## src/rtl/cmp_eqge_serial.sv

```systemverilog
// -----------------------------------------------------------------------------
// cmp_eqge_serial
//
// Digit-serial unsigned comparator. An operand pair is accepted over a
// valid/ready handshake, then scanned one digit per cycle starting at the most
// significant digit. The scan stops at the first differing digit (or after
// digit 0) and reports A == B, A >= B and how many digits were examined.
//
// Parameters
//   width    operand width in bits
//   digit    bits compared per cycle; width must be a multiple of digit
//
// Ports
//   CLK       clock, rising edge
//   RST       synchronous active-high reset
//   InValid   operand pair valid
//   InReady   block can accept an operand pair (state decode only)
//   A, B      unsigned operands, sampled only on the accept edge
//   OutValid  result valid (state decode of a register)
//   OutReady  consumer accepts result
//   EQ        A == B
//   GE        A >= B
//   Steps     digits examined, 1..N
// -----------------------------------------------------------------------------
module cmp_eqge_serial #(
  parameter  int width = 8,
  parameter  int digit = 1,
  localparam int N     = width / digit,
  localparam int SW    = $clog2(N + 1)
) (
  input  logic              CLK,
  input  logic              RST,
  input  logic              InValid,
  output logic              InReady,
  input  logic [width-1:0]  A,
  input  logic [width-1:0]  B,
  output logic              OutValid,
  input  logic              OutReady,
  output logic              EQ,
  output logic              GE,
  output logic [SW-1:0]     Steps
);

  // Digit index width; a single-digit configuration still needs one bit.
  localparam int IW = (N > 1) ? $clog2(N) : 1;

  generate
    if (digit < 1 || (width % digit) != 0) begin : g_bad_cfg
      $error("cmp_eqge_serial: width must be a positive multiple of digit");
    end
  endgenerate

  typedef enum logic [1:0] {
    IDLE = 2'd0,
    SCAN = 2'd1,
    DONE = 2'd2
  } state_t;

  state_t              state;
  state_t              state_nxt;

  logic [width-1:0]    a_q;
  logic [width-1:0]    b_q;
  logic [IW-1:0]       idx;

  logic [digit-1:0]    dig_a;
  logic [digit-1:0]    dig_b;
  logic                dig_ne;
  logic                dig_gt;
  logic                last_dig;
  logic                accept;

  // ---------------------------------------------------------------------------
  // Helper functions
  // ---------------------------------------------------------------------------

  // Extract digit number i of a word. Shifting and truncating keeps the
  // variable select simple and free of out-of-range part-select forms.
  function automatic logic [digit-1:0] digit_of(input logic [width-1:0] word,
                                                input logic [IW-1:0]    i);
    logic [width-1:0] sh;
    sh       = word >> (i * digit);
    digit_of = sh[digit-1:0];
  endfunction

  // Unsigned compare of one digit pair: {differ, a_greater}.
  function automatic logic [1:0] digit_cmp(input logic [digit-1:0] da,
                                           input logic [digit-1:0] db);
    digit_cmp = {(da != db), (da > db)};
  endfunction

  // ---------------------------------------------------------------------------
  // Current-digit compare (combinational, from latched operands)
  // ---------------------------------------------------------------------------
  always_comb begin
    dig_a             = digit_of(a_q, idx);
    dig_b             = digit_of(b_q, idx);
    {dig_ne, dig_gt}  = digit_cmp(dig_a, dig_b);
    last_dig          = (idx == '0);
  end

  assign accept = (state == IDLE) && InValid;

  // ---------------------------------------------------------------------------
  // FSM: state register
  // ---------------------------------------------------------------------------
  always_ff @(posedge CLK) begin
    if (RST) begin
      state <= IDLE;
    end else begin
      state <= state_nxt;
    end
  end

  // ---------------------------------------------------------------------------
  // FSM: next-state logic
  // ---------------------------------------------------------------------------
  always_comb begin
    state_nxt = state;
    case (state)
      IDLE: begin
        if (InValid) begin
          state_nxt = SCAN;
        end
      end
      SCAN: begin
        // Early exit on the first differing digit, otherwise stop after digit 0.
        if (dig_ne || last_dig) begin
          state_nxt = DONE;
        end
      end
      DONE: begin
        // Handoff returns to IDLE; a new accept can only follow next cycle.
        if (OutReady) begin
          state_nxt = IDLE;
        end
      end
      default: state_nxt = IDLE;
    endcase
  end

  // ---------------------------------------------------------------------------
  // FSM: output decode (state register only, no input paths)
  // ---------------------------------------------------------------------------
  always_comb begin
    InReady  = 1'b0;
    OutValid = 1'b0;
    case (state)
      IDLE:    InReady  = 1'b1;
      DONE:    OutValid = 1'b1;
      default: ;
    endcase
  end

  // ---------------------------------------------------------------------------
  // Operand capture: data only, no reset needed
  // ---------------------------------------------------------------------------
  always_ff @(posedge CLK) begin
    if (accept) begin
      a_q <= A;
      b_q <= B;
    end
  end

  // ---------------------------------------------------------------------------
  // Scan control and result registers
  // ---------------------------------------------------------------------------
  always_ff @(posedge CLK) begin
    if (RST) begin
      idx   <= '0;
      Steps <= '0;
      EQ    <= 1'b0;
      GE    <= 1'b0;
    end else begin
      case (state)
        IDLE: begin
          if (InValid) begin
            idx   <= IW'(N - 1);
            Steps <= '0;
          end
        end
        SCAN: begin
          Steps <= Steps + 1'b1;
          if (dig_ne) begin
            EQ <= 1'b0;
            GE <= dig_gt;
          end else if (last_dig) begin
            EQ <= 1'b1;
            GE <= 1'b1;
          end else begin
            idx <= idx - 1'b1;
          end
        end
        default: ;  // DONE holds the result stable under back-pressure
      endcase
    end
  end

endmodule

```

## config.mk

```make
export PLATFORM = asap7
export DESIGN_NAME = cmp_eqge_serial
export DESIGN_NICKNAME = d
export VERILOG_FILES = /design/src/rtl/cmp_eqge_serial.sv
export SDC_FILE = /design/constraint.sdc
export NUM_CORES = 1
export LEC_CHECK = 0
export BUFFER_PORTS_ARGS = -buffer_cell BUFx2_ASAP7_75t_R
export CORE_AREA = 1.5 1.5 7.5 7.7
export CORNER = TC
export DETAILED_ROUTE_END_ITERATION = 16
export DIE_AREA = 0 0 9 9.2
export GPL_TIMING_DRIVEN = 0
export PLACE_DENSITY = 0.78
export SLEW_MARGIN = 25
export SYNTH_ARGS = -nofsm -noshare
export SYNTH_HDL_FRONTEND = slang
export SYNTH_SLANG_ARGS = --single-unit
```

## constraint.sdc

```tcl
# times in ps, capacitances in fF
create_clock -name CLK -period 370 [get_ports CLK]
set_clock_uncertainty 10 [all_clocks]
set_input_delay 74 -clock CLK [delete_from_list [all_inputs] [get_ports CLK]]
set_output_delay 74 -clock CLK [all_outputs]
set_load 2 [all_outputs]
```

# Word level (Yosys, flattened, before mapping)
# Index checks and enable logic that the tools add are counted.
[op_classes] addsub=2 order_cmp=1 eq_ne=8 shift=2 n_mux=15 reduce_logical=10
[ops] op="$shr A8 B3 Y1" n=2
[ops] op="$ne A2 B2 Y1 const B" n=5
[ops] op="$mux W3" n=3
[ops] op="$pmux W4 S2" n=1
[ops] op="$mux W2" n=3
[ops] op="$pmux W2 S3" n=1
[ops] op="$pmux W3 S2" n=1
[ops] op="$mux W1" n=5
[ops] op="$add A4 B1 Y4 const B" n=1
[ops] op="$mux W4" n=1
[ops] op="$reduce_and A2 Y1" n=2
[ops] op="$reduce_and A4 Y1" n=1
[ops] op="$reduce_bool A2 Y1" n=2
[ops] op="$logic_not A3 Y1" n=1
[ops] op="$reduce_and A3 Y1" n=1
[ops] op="$sub A3 B1 Y3 const B" n=1
[ops] op="$eq A2 B1 Y1 const B" n=1
[ops] op="$eq A2 B2 Y1 const B" n=1
[ops] op="$logic_not A2 Y1" n=1
[ops] op="$gt A1 B1 Y1" n=1
[ops] op="$logic_and A1 B1 Y1" n=1
[ops] op="$logic_or A1 B1 Y1" n=1
[ops] op="$ne A1 B1 Y1" n=1
[totals] regBits=27 in_bits=20 out_inout_bits=8 word_cells=45

# Logic depth before layout (Yosys ltp)
# Gate-level depths: netlist (run 1).
[depth] depth_word=5 depth_mapped=8 ltp_nobuf=6

# Worst setup path after synthesis (run 1)
# OpenSTA, ideal clock, no wires.
[synth_timing] path_kind="flip-flop to flip-flop" from="reg idx[0]" to="reg idx[1]" setup_ps=6.8 t_arrival_ps=308.3 t_required_ps=353.2 slack_ps=44.9 stages_incl_launch_ff=9 n_path_buf=2 period_less_slack_ps=325.1 cell_sequence="DFFHQNx1 -> BUFx6f -> NAND2x1 -> OA211x2 -> OR3x1 -> OA211x2 -> BUFx6f -> OR5x1 -> OA211x2"
[synth_via] elab_chain_cells=4 word_cells_on_any_way=11 classes_between="add/sub: 1; eq/ne: 3; shift: 2; mux: 3; reduce/logical: 2"
[synth_rtl] element="start, declared" line_no="64" rtl="logic [IW-1:0] idx;"
[synth_rtl] element="start signal, assigned" line_no="178" rtl="idx <= IW'(N - 1);"
[synth_rtl] element="start signal, assigned" line_no="191" rtl="idx <= idx - 1'b1;"
[synth_rtl] element="$sub A3 B1 Y3 / $shr A8 B3 Y1 (equally long branches)" line_no="191, 82"
[synth_rtl] element="$mux W3 / $ne A1 B1 Y1 (equally long branches)" line_no="187, 89"
[synth_rtl] element="$mux W3 / $ne A2 B2 Y1 (equally long branches)"
[synth_rtl] element="$pmux W3 S2 / $reduce_and A4 Y1 (equally long branches)"
# Parallel ways exist; a longest one is shown, timed or not. The select of a mux whose other input is x is not followed.
# A chain may end at the register's enable or synchronous reset.

# Final worst setup path (run 1)
# Ends and elaborated chain as after synthesis.

==> summary.md, run 1 <==
| Metric | Value |
|---|---|
| Cells after Synth | `148` |
| Flop and latch count out of synthesis | `27` |
| Tmin final | `338 ps` |
| Vias | `1306` |
| Largest net degree at the start of global routing | `15` |
| Routed Antenna Nets | `0` |
| Crit Path Class | `reg -> reg` |
| Setup-failing EPs final | `0` |
| Cell with the most instances after synthesis | `DFFHQNx1` |
| Synth top area share | `41.6%` |
| Via/cell ratio | `5.88` |
| Pwr Total | `0.000403 W` |
| Die Span Y | `9.20 um` |
| Mapped cell area | `18.9 um^2` |
| Skew-Pair Late Insertion Delay | `50 ps` |
| Core Box Area | `35.3 um^2` |
| Async SR Flop Fraction | `0%` |
| Post-synth top area cell | `DFFHQNx1` |
| CTS tree | `done` |
| Status | `completed` |
| Row cnt | `22` |
| CTS root buf | `BUFx2` |
| Syn avg cell area | `0.128 um^2` |
| Max Freq | `2960 MHz` |
| Die X | `9 um` |
| DPL Wire Length | `264 um` |
| Worst Tran Pin Value | `87.5 ps` |
| Nets@finish | `199` |
| CP Launch Type | `flop` |
| Pins Over Slew Limit | `0` |
| Initial core utilization | `53.6%` |
| WHS Endpoint | `Steps[3]` |
| Xor/xnor share of the synthesized area | `0%` |
| Distinct cells, synth | `22` |
| First-pass GRT wire length | `559 um` |
| Leakage | `17.9 nW` |
| Syn Nets | `168` |
| Clk slew on worst S/H paths | `44 ps` |
| Sequential area share after synthesis | `41.6%` |
| Total GRT Usage | `5.08%` |
| IO Port Bufs | `26` |
| Final Hold Viols | `0` |
| WL/cell | `1.49 um` |
| H-tree levels | `1` |
| Worst EP arrival | `384 ps` |
| Adder-cell share of the synthesized area | `0%` |
| Setup Fix Bufs, Post-CTS | `0` |
| Post-synthesis compound-gate area fraction | `26.7%` |
| Unrepaired setup endpoints after global routing | `no` |
| CTS Sinks | `27` |
| Number of diodes | `0` |
| Resize count post-CTS | `0` |
| Top FF cell, synth | `DFFHQNx1` |
| Simple-gate share of the synthesized area | `24.3%` |
| RR Startpoint | `idx[0]` |
| Largest family of logic cells by synthesized area | `compound AO/OA/AOI/OAI gates` |
| Max_cap viols | `0` |
| CP Capture Type | `flop` |
| List of most frequent post-synthesis cells | `DFFHQNx1 (27), AO21x1 (23), INVx1 (17), NOR2x1 (16), AND2x2 (12)` |
| Share of cells above drive strength 1 | `38.2%` |
| CTS max path bufs | `2` |
| Num CTS Buffers | `3` |
| Synth top area cells | `DFFHQNx1 (42%), AO21x1 (11%), NOR2x1 (7.4%)` |
| DRC | `0` |
| Number of global-route vias before repair | `1339` |
| Worst Path Required | `415 ps` |
| Die area | `82.8 um^2` |
| Hold Crit Depth | `2` |
| Cell depth of the worst flop-to-flop path | `8` |
| Slew margin rel. | `72.6%` |
| Yosys warnings | `1` |
| Hold_buf cts | `0` |
| Max IR drop VDD | `0.00561 V` |
| Final Cycle Share | `91.4%` |
| Hold path start | `RST` |
| First drt pass iteration count | `3` |
| Setup tns final | `0 ps` |
| Routability cong. | `0.463` |
| Hold WC Path Type | `in -> reg` |
| DRT iter0 DRCs | `37` |
| Crit-path max FO | `10` |
| Total grt overflow | `0` |
| Reg-to-Reg End | `idx[1]` |
| Area Overhead vs Synth | `18.4%` |
| Drt total wl | `330 um` |
| Worst reg2reg setup slack | `32 ps` |
| # IOs | `28` |
| Cell area power density | `18000 nW/um^2` |
==> flip-flops by register name, indices dropped and copies added (netlist names) <==
register / count
Steps: 4
GE: 1
EQ: 1
b_q: 8
idx: 3
a_q: 8
state: 2
==> metal layers <==
layer	global-route usage, %	vias to the layer above	wire, um
M2	10.3	660	123
M1	-	561	-
M5	1.80	0	15
M6	0	0	0
M7	0	-	0
M4	2.18	16	31
M3	10.4	69	158
==> power by group <==
group	switching [W]	internal [W]
Sequential	0.0000234	0.000139
Combinational	0.0000974	0.000107
Clock	0.0000248	0.0000111
Total	0.000146	0.000257
==> final cells by class <==
type	count	area, um^2
plain buffers	7	0.656
multi-input cells	97	9.64
repair buffers	26	1.90
fillers	196	12.9
inverters	17	0.744
clock buffers	4	0.292
well taps	44	1.28
flip-flops and latches	27	7.87
==> cell families after synthesis <==
logic type	count (synthesis)
AND/OR/NAND/NOR	51
AO/OA/AOI/OAI	46
flip-flops	27
buffers and inverters	24
==> metrics by stage <==
stage	hold slack [ps]	util [%]	cells	worst slack, ps	instance area, um^2
finish	25.1	63.4	222	31.9	22.4
global placement	55.1	62.6	218	34.2	22.1
detailed placement	55.9	62.6	218	33.7	22.1
floorplan	53.3	-	148	44.9	18.9
CTS	24.6	63.4	222	33.6	22.4
global route	23.5	63.4	222	25.4	22.4
==> worst max path at each step <==
stage	cells past startpoint	to	start
after CTS	8	idx[1]	idx[0]
after floorplan	8	idx[1]	idx[0]
after global placement	8	idx[1]	idx[0]
final	8	idx[1]	idx[0]
after detailed placement	8	idx[1]	idx[0]
after global routing	7	idx[1]	idx[2]
==> cells in the final DEF (no fill, tap or decap) <==
master	count
BUFx2	35
DFFHQNx1	27
AO21x1	23
INVx1	17
NOR2x1	16
AND2x2	12
OA211x2	11
OR3x1	7
NAND2x1	6
AND3x1	4
OA21x2	3
AOI21x1	3
BUFx6f	2
AO211x2	2
OR4x1	2
OR2x2	2
AOI211x1	1
OAI21x1	1
NOR3x1	1
OA31x2	1
AO32x1	1
OR5x1	1
==> critical path, cell delays in order (launching register included) <==
cell	delay (ps)
DFFHQNx1	81
BUFx6f	31
NAND2x1	9
OA211x2	36
OR3x1	33
OA211x2	41
BUFx6f	21
OR5x1	43
OA211x2	36
Power figures use the tool's default switching activity.
==> run 2: changes to the inputs <==
ABC_AREA = 1   (was default)
CORE_AREA = 1.5 1.5 8 8.2   (was 1.5 1.5 7.5 7.7)
DIE_AREA = 0 0 9.5 9.7   (was 0 0 9 9.2)
PLACE_DENSITY = 0.8   (was 0.78)
==> summary.md, run 2 <==
| Metric | Value |
|---|---|
| Nets@finish | `240 (+21%)` |
| Psw | `0.000177 W (+21%)` |
| Via/cell ratio | `5.53 (-6.0%)` |
| Tmin final | `286 ps (-52.4 ps)` |
| Max_cap viols | `0 (unchanged)` |
| Setup Fix Bufs, Post-CTS | `0 (unchanged)` |
| Initial core utilization | `55.5% (+1.9 points)` |
| Die area | `92.2 um^2 (+11%)` |
| Largest net degree at the start of global routing | `15 (unchanged)` |
| Routed Antenna Nets | `0 (unchanged)` |
| Synth top area cells | `DFFHQNx1 (34%), NOR2x1 (11%), AOI21x1 (9.5%)` |
| Synth top area share | `33.8% (-7.8 points)` |
| Cell area power density | `15300 nW/um^2 (-15%)` |
| Clk slew on worst S/H paths | `47 ps (+3 ps)` |
| CTS tree | `done` |
| Combinational power share | `52.7% (+2.0 points)` |
| CTS root buf | `BUFx2` |
| Die X | `9.50 um (+5.6%)` |
| Skew-Pair Late Insertion Delay | `53 ps (+2 ps)` |
| Hold_buf cts | `0 (unchanged)` |
| Setup slack after layout | `84.2 ps (+52.4 ps)` |
| Async SR Flop Fraction | `0% (unchanged)` |
| Slew margin rel. | `80.5% (+7.9 points)` |
| Yosys warnings | `1 (unchanged)` |
| Syn Nets | `209 (+24%)` |
| DPL Wire Length | `275 um (+4.2%)` |
| Crit Path Class | `reg -> reg` |
| CP Launch Type | `flop` |
| First drt pass iteration count | `2 (-1)` |
| Hold path start | `B[0]` |
| Max Freq | `3500 MHz (+18%)` |
| List of most frequent post-synthesis cells | `NOR2x1 (29), DFFHQNx1 (27), INVx1 (22), AO21x1 (21), AOI21x1 (19)` |
| Worst Path Required | `398 ps (-18 ps)` |
| CP Capture Type | `flop` |
| First-pass GRT wire length | `573 um (+2.5%)` |
| Total grt overflow | `0 (unchanged)` |
| Core Box Area | `42.0 um^2 (+19%)` |
| Cell with the most instances after synthesis | `NOR2x1` |
| Number of diodes | `0 (unchanged)` |
| Mapped cell area | `23.3 um^2 (+23%)` |
| Final Hold Viols | `0 (unchanged)` |
| IO Port Bufs | `26 (unchanged)` |
| Share of cells above drive strength 1 | `27.9% (-10 points)` |
| DRT iter0 DRCs | `9 (-76%)` |
| Hold WC Path Type | `in -> reg` |
| CTS max path bufs | `2 (unchanged)` |
| Routability cong. | `0.483 (+4.3%)` |
| H-tree levels | `1 (unchanged)` |
| Pins Over Slew Limit | `0 (unchanged)` |
| Unrepaired setup endpoints after global routing | `no` |
| Setup-failing EPs final | `0 (unchanged)` |
| RR Startpoint | `idx[0]` |
| Resize count post-CTS | `0 (unchanged)` |
| Area Overhead vs Synth | `15.4%` |
| Crit-path cells | `BUFx12f > INVx6 > NAND2x1 > NAND2x1 > INVx1 > OAI21x1 > NAND2x2 > NAND2x2 > NAND3x1 > AND2x2 > AOI21x1` |
| Drt total wl | `348 um (+5.5%)` |
| CTS Sinks | `27 (unchanged)` |
| DP Worst Slack | `88.5 ps (+54.8 ps)` |
| Commonest non-fill, non-tap cell in the layout | `BUFx2` |
| Max IR drop VDD | `0.00291 V (-48%)` |
| Syn avg cell area | `0.123 um^2 (-3.6%)` |
| Clk pwr share | `9.0% (about the same)` |
| DRC | `0 (unchanged)` |
| Internal Power | `0.000233 W (-9.3%)` |
| Vias | `1477 (+13%)` |
| Worst setup path startpoint | `idx[0]` |
| Worst EP arrival | `314 ps (-70 ps)` |
| Sequential area share after synthesis | `33.8% (-7.8 points)` |
| Leakage | `21.7 nW (+21%)` |
| Most frequent cells in the layout | `BUFx2 (36), NOR2x1 (29), DFFHQNx1 (27)` |
| # IOs | `28 (unchanged)` |
| Post-synth top area cell | `DFFHQNx1` |
| Status | `completed` |
| Flop and latch count out of synthesis | `27 (unchanged)` |
| Row cnt | `24 (+9.1%)` |
| Post-route cell area | `26.9 um^2 (+20%)` |
| Max incr delay on CP | `68 ps (-13 ps)` |
| Total GRT Usage | `4.81% (-0.27 points)` |
| WL/cell | `1.30 um (-12%)` |
| Number of global-route vias before repair | `1393 (+4.0%)` |
| Distinct cells, synth | `22 (unchanged)` |
| Cells after Synth | `189 (+28%)` |
| Sequential power share | `38.3% (-2.1 points)` |
| Num CTS Buffers | `3 (unchanged)` |
| Final Cycle Share | `77.2% (-14 points)` |
| Sw frac | `43.1% (+7.0 points)` |
| Crit-path max FO | `10 (unchanged)` |
| Worst Tran Pin Value | `62.2 ps (-25.3 ps)` |
| Setup tns final | `0 ps (unchanged)` |
| Top flop regs | `a_q x8, b_q x8, Steps x4` |
| Placed cell areas | `26.6 um^2 (+20%)` |
| Critical path's slowest cell | `DFFHQNx1` |
| Top FF cell, synth | `DFFHQNx1` |
| Die Span Y | `9.70 um (+5.4%)` |
| Fin util | `64.0% (+0.56 points)` |
## run 2: routing by layer
layer | GRT usage (%) | wire, um | vias to the layer above
M3 | 8.65 | 148 | 48
M7 | 0 | 0 | -
M4 | 1.97 | 27 | 17
M2 | 10.8 | 152 | 748
M1 | - | - | 664
M6 | 0 | 0 | 0
M5 | 2.17 | 19 | 0
## run 2: worst max-delay path: cells and delay by family, from the launching register on
family                 cells  cell delay (ps)
AND/OR/NAND/NOR            6              105
flip-flops                 1               68
buffers and inverters      3               54
AO/OA/AOI/OAI              2               30
## run 2: cells by family (layout without fill, tap and decap cells)
kind of cell           after synthesis  count (layout)  synth area share (%)
and+or+nand+nor                     65              65                  27.7
buffers and inverters               37              67                  10.8
DFF                                 27              27                  33.8
AOI/OAI and AO/OA                   60              60                  27.7
## run 2: final timing paths
kind / slack [ps] / depth (start not counted) / to
worst min-delay path: 24 / 2 / b_q[0]
worst min register to register: 41 / 1 / GE
worst max register to register: 84 / 11 / state[1]
worst max-delay path: 84 / 11 / state[1]
## run 2: power groups by stage
stage	Combinational (W)	Clock (W)	Sequential, W
6_report	0.000216	0.0000370	0.000157
5_1_grt	0.000227	0.0000393	0.000159
4_1_cts	0.000218	0.0000373	0.000157
3_5_place_dp	0.000217	0	0.000162
3_3_place_gp	0.000217	0	0.000161
2_1_floorplan	0.000195	0	0.000160
## run 2: through the flow
| stage | hold WS [ps] | std cells | total power, W |
|---|---|---|---|
| 5_1_grt | 21.8 | 267 | 0.000425 |
| 3_5_place_dp | 43.9 | 263 | 0.000379 |
| 6_report | 23.6 | 267 | 0.000410 |
| 4_1_cts | 23.7 | 267 | 0.000413 |
| 3_3_place_gp | 42.9 | 263 | 0.000378 |
| 2_1_floorplan | 41.4 | 189 | 0.000355 |
## run 2: cell type report
| class | count | area (um^2) |
|---|---|---|
| tap | 48 | 1.40 |
| inverter | 27 | 1.31 |
| buffer | 10 | 1.20 |
| fill | 240 | 15.1 |
| clock buffer | 4 | 0.292 |
| multi-input combinational | 125 | 12.9 |
| sequential | 27 | 7.87 |
| timing repair buffer | 26 | 1.90 |
==> run 3: changes to the inputs <==
clock period = 280 ps   (was 370 ps; I/O delays follow)
==> summary.md, run 3 (synthesis results as in run 2) <==
| Metric | Value |
|---|---|
| Status | `complete, but fails checks` |
| Failing checks | `negative setup slack` |
| Reg-to-Reg End | `idx[1]` |
| CTS max path bufs | `2 (unchanged)` |
| IO Port Bufs | `26 (unchanged)` |
| Commonest non-fill, non-tap cell in the layout | `BUFx2` |
| Top Metal Used | `M5` |
| Max incr delay on CP | `61 ps (-7 ps)` |
| Max IR drop VDD | `0.00393 V (+35%)` |
| Pwr Total | `0.000553 W (+35%)` |
| Cell area power density | `20200 nW/um^2 (+32%)` |
| CP Launch Type | `flop` |
| Pins Over Slew Limit | `0 (unchanged)` |
| CTS tree | `done` |
| Placed cell areas | `26.6 um^2 (unchanged)` |
| Worst Path Required | `326 ps (-72 ps)` |
| H-tree levels | `1 (unchanged)` |
| Leakage | `22.3 nW (+3.0%)` |
| Area Overhead vs Synth | `17.8%` |
| WL M2 | `150 um (-1.3%)` |
| Worst Tran Pin Value | `61.9 ps (-0.367 ps)` |
| Hold path start | `B[0]` |
| Core Box Area | `42.0 um^2 (unchanged)` |
| Multi-input logic area | `12.9 um^2 (unchanged)` |
| CTS root buf | `BUFx2` |
| Unrepaired setup endpoints after global routing | `yes` |
| DPL Wire Length | `275 um (unchanged)` |
| Setup tns final | `-31.9 ps (-31.9 ps)` |
| Most frequent cells in the layout | `BUFx2 (36), NOR2x1 (29), DFFHQNx1 (27)` |
| Top flop regs | `a_q x8, b_q x8, Steps x4` |
| Hold WC Path Type | `in -> reg` |
| WHS Endpoint | `b_q[0]` |
| First drt pass iteration count | `2 (unchanged)` |
| Total grt overflow | `0 (unchanged)` |
| Die Span Y | `9.70 um (unchanged)` |
| Post-route cell area | `27.4 um^2 (+2.1%)` |
| First-pass GRT wire length | `576 um (+0.52%)` |
| Hold_buf cts | `0 (unchanged)` |
| # IOs | `28 (unchanged)` |
| Critical path's slowest cell | `DFFHQNx1` |
| Sw frac | `42.8% (-0.32 points)` |
| Clk pwr share | `8.9% (about the same)` |
| Skew-Pair Late Insertion Delay | `53 ps (about the same)` |
| Hold Crit Depth | `2 (unchanged)` |
| Routability cong. | `0.483 (unchanged)` |
| Combinational power share | `53.7% (+1.0 points)` |
| Share of cells above drive strength 1 | `30.0% (+2.2 points)` |
| Psw | `0.000237 W (+34%)` |
| Setup-failing EPs final | `5 (+5)` |
| Fillers | `232 (-3.3%)` |
| Max Freq | `3470 MHz (-0.92%)` |
| Row cnt | `24 (unchanged)` |
| WL/cell | `1.32 um (+1.6%)` |
| Slew margin rel. | `80.7% (+0.11 points)` |
| Hold slack | `5.51 ps (-18.1 ps)` |
| Largest net degree at the start of global routing | `15 (unchanged)` |
| FF/Latch Area | `7.87 um^2 (unchanged)` |
| Final Hold Viols | `0 (unchanged)` |
| Routed Antenna Nets | `0 (unchanged)` |
| DR WL M4 | `30 um (+11%)` |
| Nets@finish | `244 (+1.7%)` |
| DRT iter0 DRCs | `6 (-3)` |
| Die area | `92.2 um^2 (unchanged)` |
| Crit-path max FO | `7 (-3)` |
| Crit-path cells | `BUFx12 > BUFx4 > BUFx3 > AND2x2 > AO21x1 > INVx1 > OAI21x1 > NAND3x1 > AOI21x1` |
| Number of diodes | `0 (unchanged)` |
| Num CTS Buffers | `3 (unchanged)` |
| WL M3 | `158 um (+6.8%)` |
| Internal Power | `0.000316 W (+36%)` |
| Final Cycle Share | `103% (+26 points)` |
| Initial core utilization | `55.5% (unchanged)` |
| Number of global-route vias before repair | `1411 (+1.3%)` |
| Sequential power share | `37.4% (-0.9 points)` |
| CP Capture Type | `flop` |
| Worst reg2reg setup slack | `-8 ps (-93 ps)` |
| Vias | `1509 (+2.2%)` |
| Setup slack after layout | `-8.40 ps (-92.6 ps)` |
| Crit Path Class | `reg -> reg` |
| Drt total wl | `359 um (+3.2%)` |
| DRC | `0 (unchanged)` |
| Die X | `9.50 um (unchanged)` |
| Tmin final | `288 ps (+2.64 ps)` |
| RR Startpoint | `idx[0]` |
| Clk slew on worst S/H paths | `47 ps (about the same)` |
| Cell depth of the worst flop-to-flop path | `9 (-2)` |
| CTS Sinks | `27 (unchanged)` |
| Total GRT Usage | `4.83% (+0.015 points)` |
| Via/cell ratio | `5.57 (+0.66%)` |
| Worst EP arrival | `334 ps (+21 ps)` |
| Max_cap viols | `0 (unchanged)` |
## run 3: final cells by class
cell class / instances / area share, %
well taps: 48 / 5.10
flip-flops and latches: 27 / 28.7
plain buffers: 10 / 4.25
inverters: 27 / 5.63
repair buffers: 30 / 8.24
multi-input cells: 125 / 47.0
clock buffers: 4 / 1.06
## run 3: worst max path at each step
stage	start	endpoint	slack [ps]	cells past startpoint
floorplan	idx[0]	idx[0]	10	11
global placement	idx[0]	idx[0]	-0.7	11
detailed placement	idx[0]	idx[0]	-1	11
CTS	idx[0]	state[1]	-4	10
global route	idx[0]	idx[0]	-18	11
finish	idx[0]	idx[1]	-8	9
## run 3: power by group through the flow
stage | combinational (W) | sequential, W | clock, W
floorplan | 0.000257 | 0.000211 | 0
global placement | 0.000287 | 0.000213 | 0
detailed placement | 0.000287 | 0.000213 | 0
CTS | 0.000295 | 0.000207 | 0.0000493
global route | 0.000312 | 0.000209 | 0.0000519
finish | 0.000297 | 0.000207 | 0.0000491
## run 3: repair_timing
item | CTS | global route
setup buffers | 2 | 1
gates cloned | 0 | 1
pin swaps | 2 | 12
endpoints found under the setup margin | 5 | 7
gates resized for setup | 3 | 1
## run 3: layer usage
metal | GRT usage, % | up-vias
M2 | 10.7 | 759
M6 | 0 | 0
M1 | - | 672
M4 | 1.97 | 17
M3 | 8.85 | 61
M7 | 0 | -
M5 | 2.17 | 0
## run 3: metrics by stage
stage	worst slack [ps]	util [%]	std cells
finish	-8.40	65.3	271
global route	-17.9	65.3	271
CTS	-3.75	64.9	269
detailed placement	-1.48	63.3	263
global placement	-0.684	63.3	263
floorplan	10.2	-	189
## run 3: worst max-delay path: cells and delay by family, from the launching register on
family | cells | cell delay, ps
compound gates | 3 | 64
flops | 1 | 61
buf+inv | 4 | 106
simple gates | 2 | 48
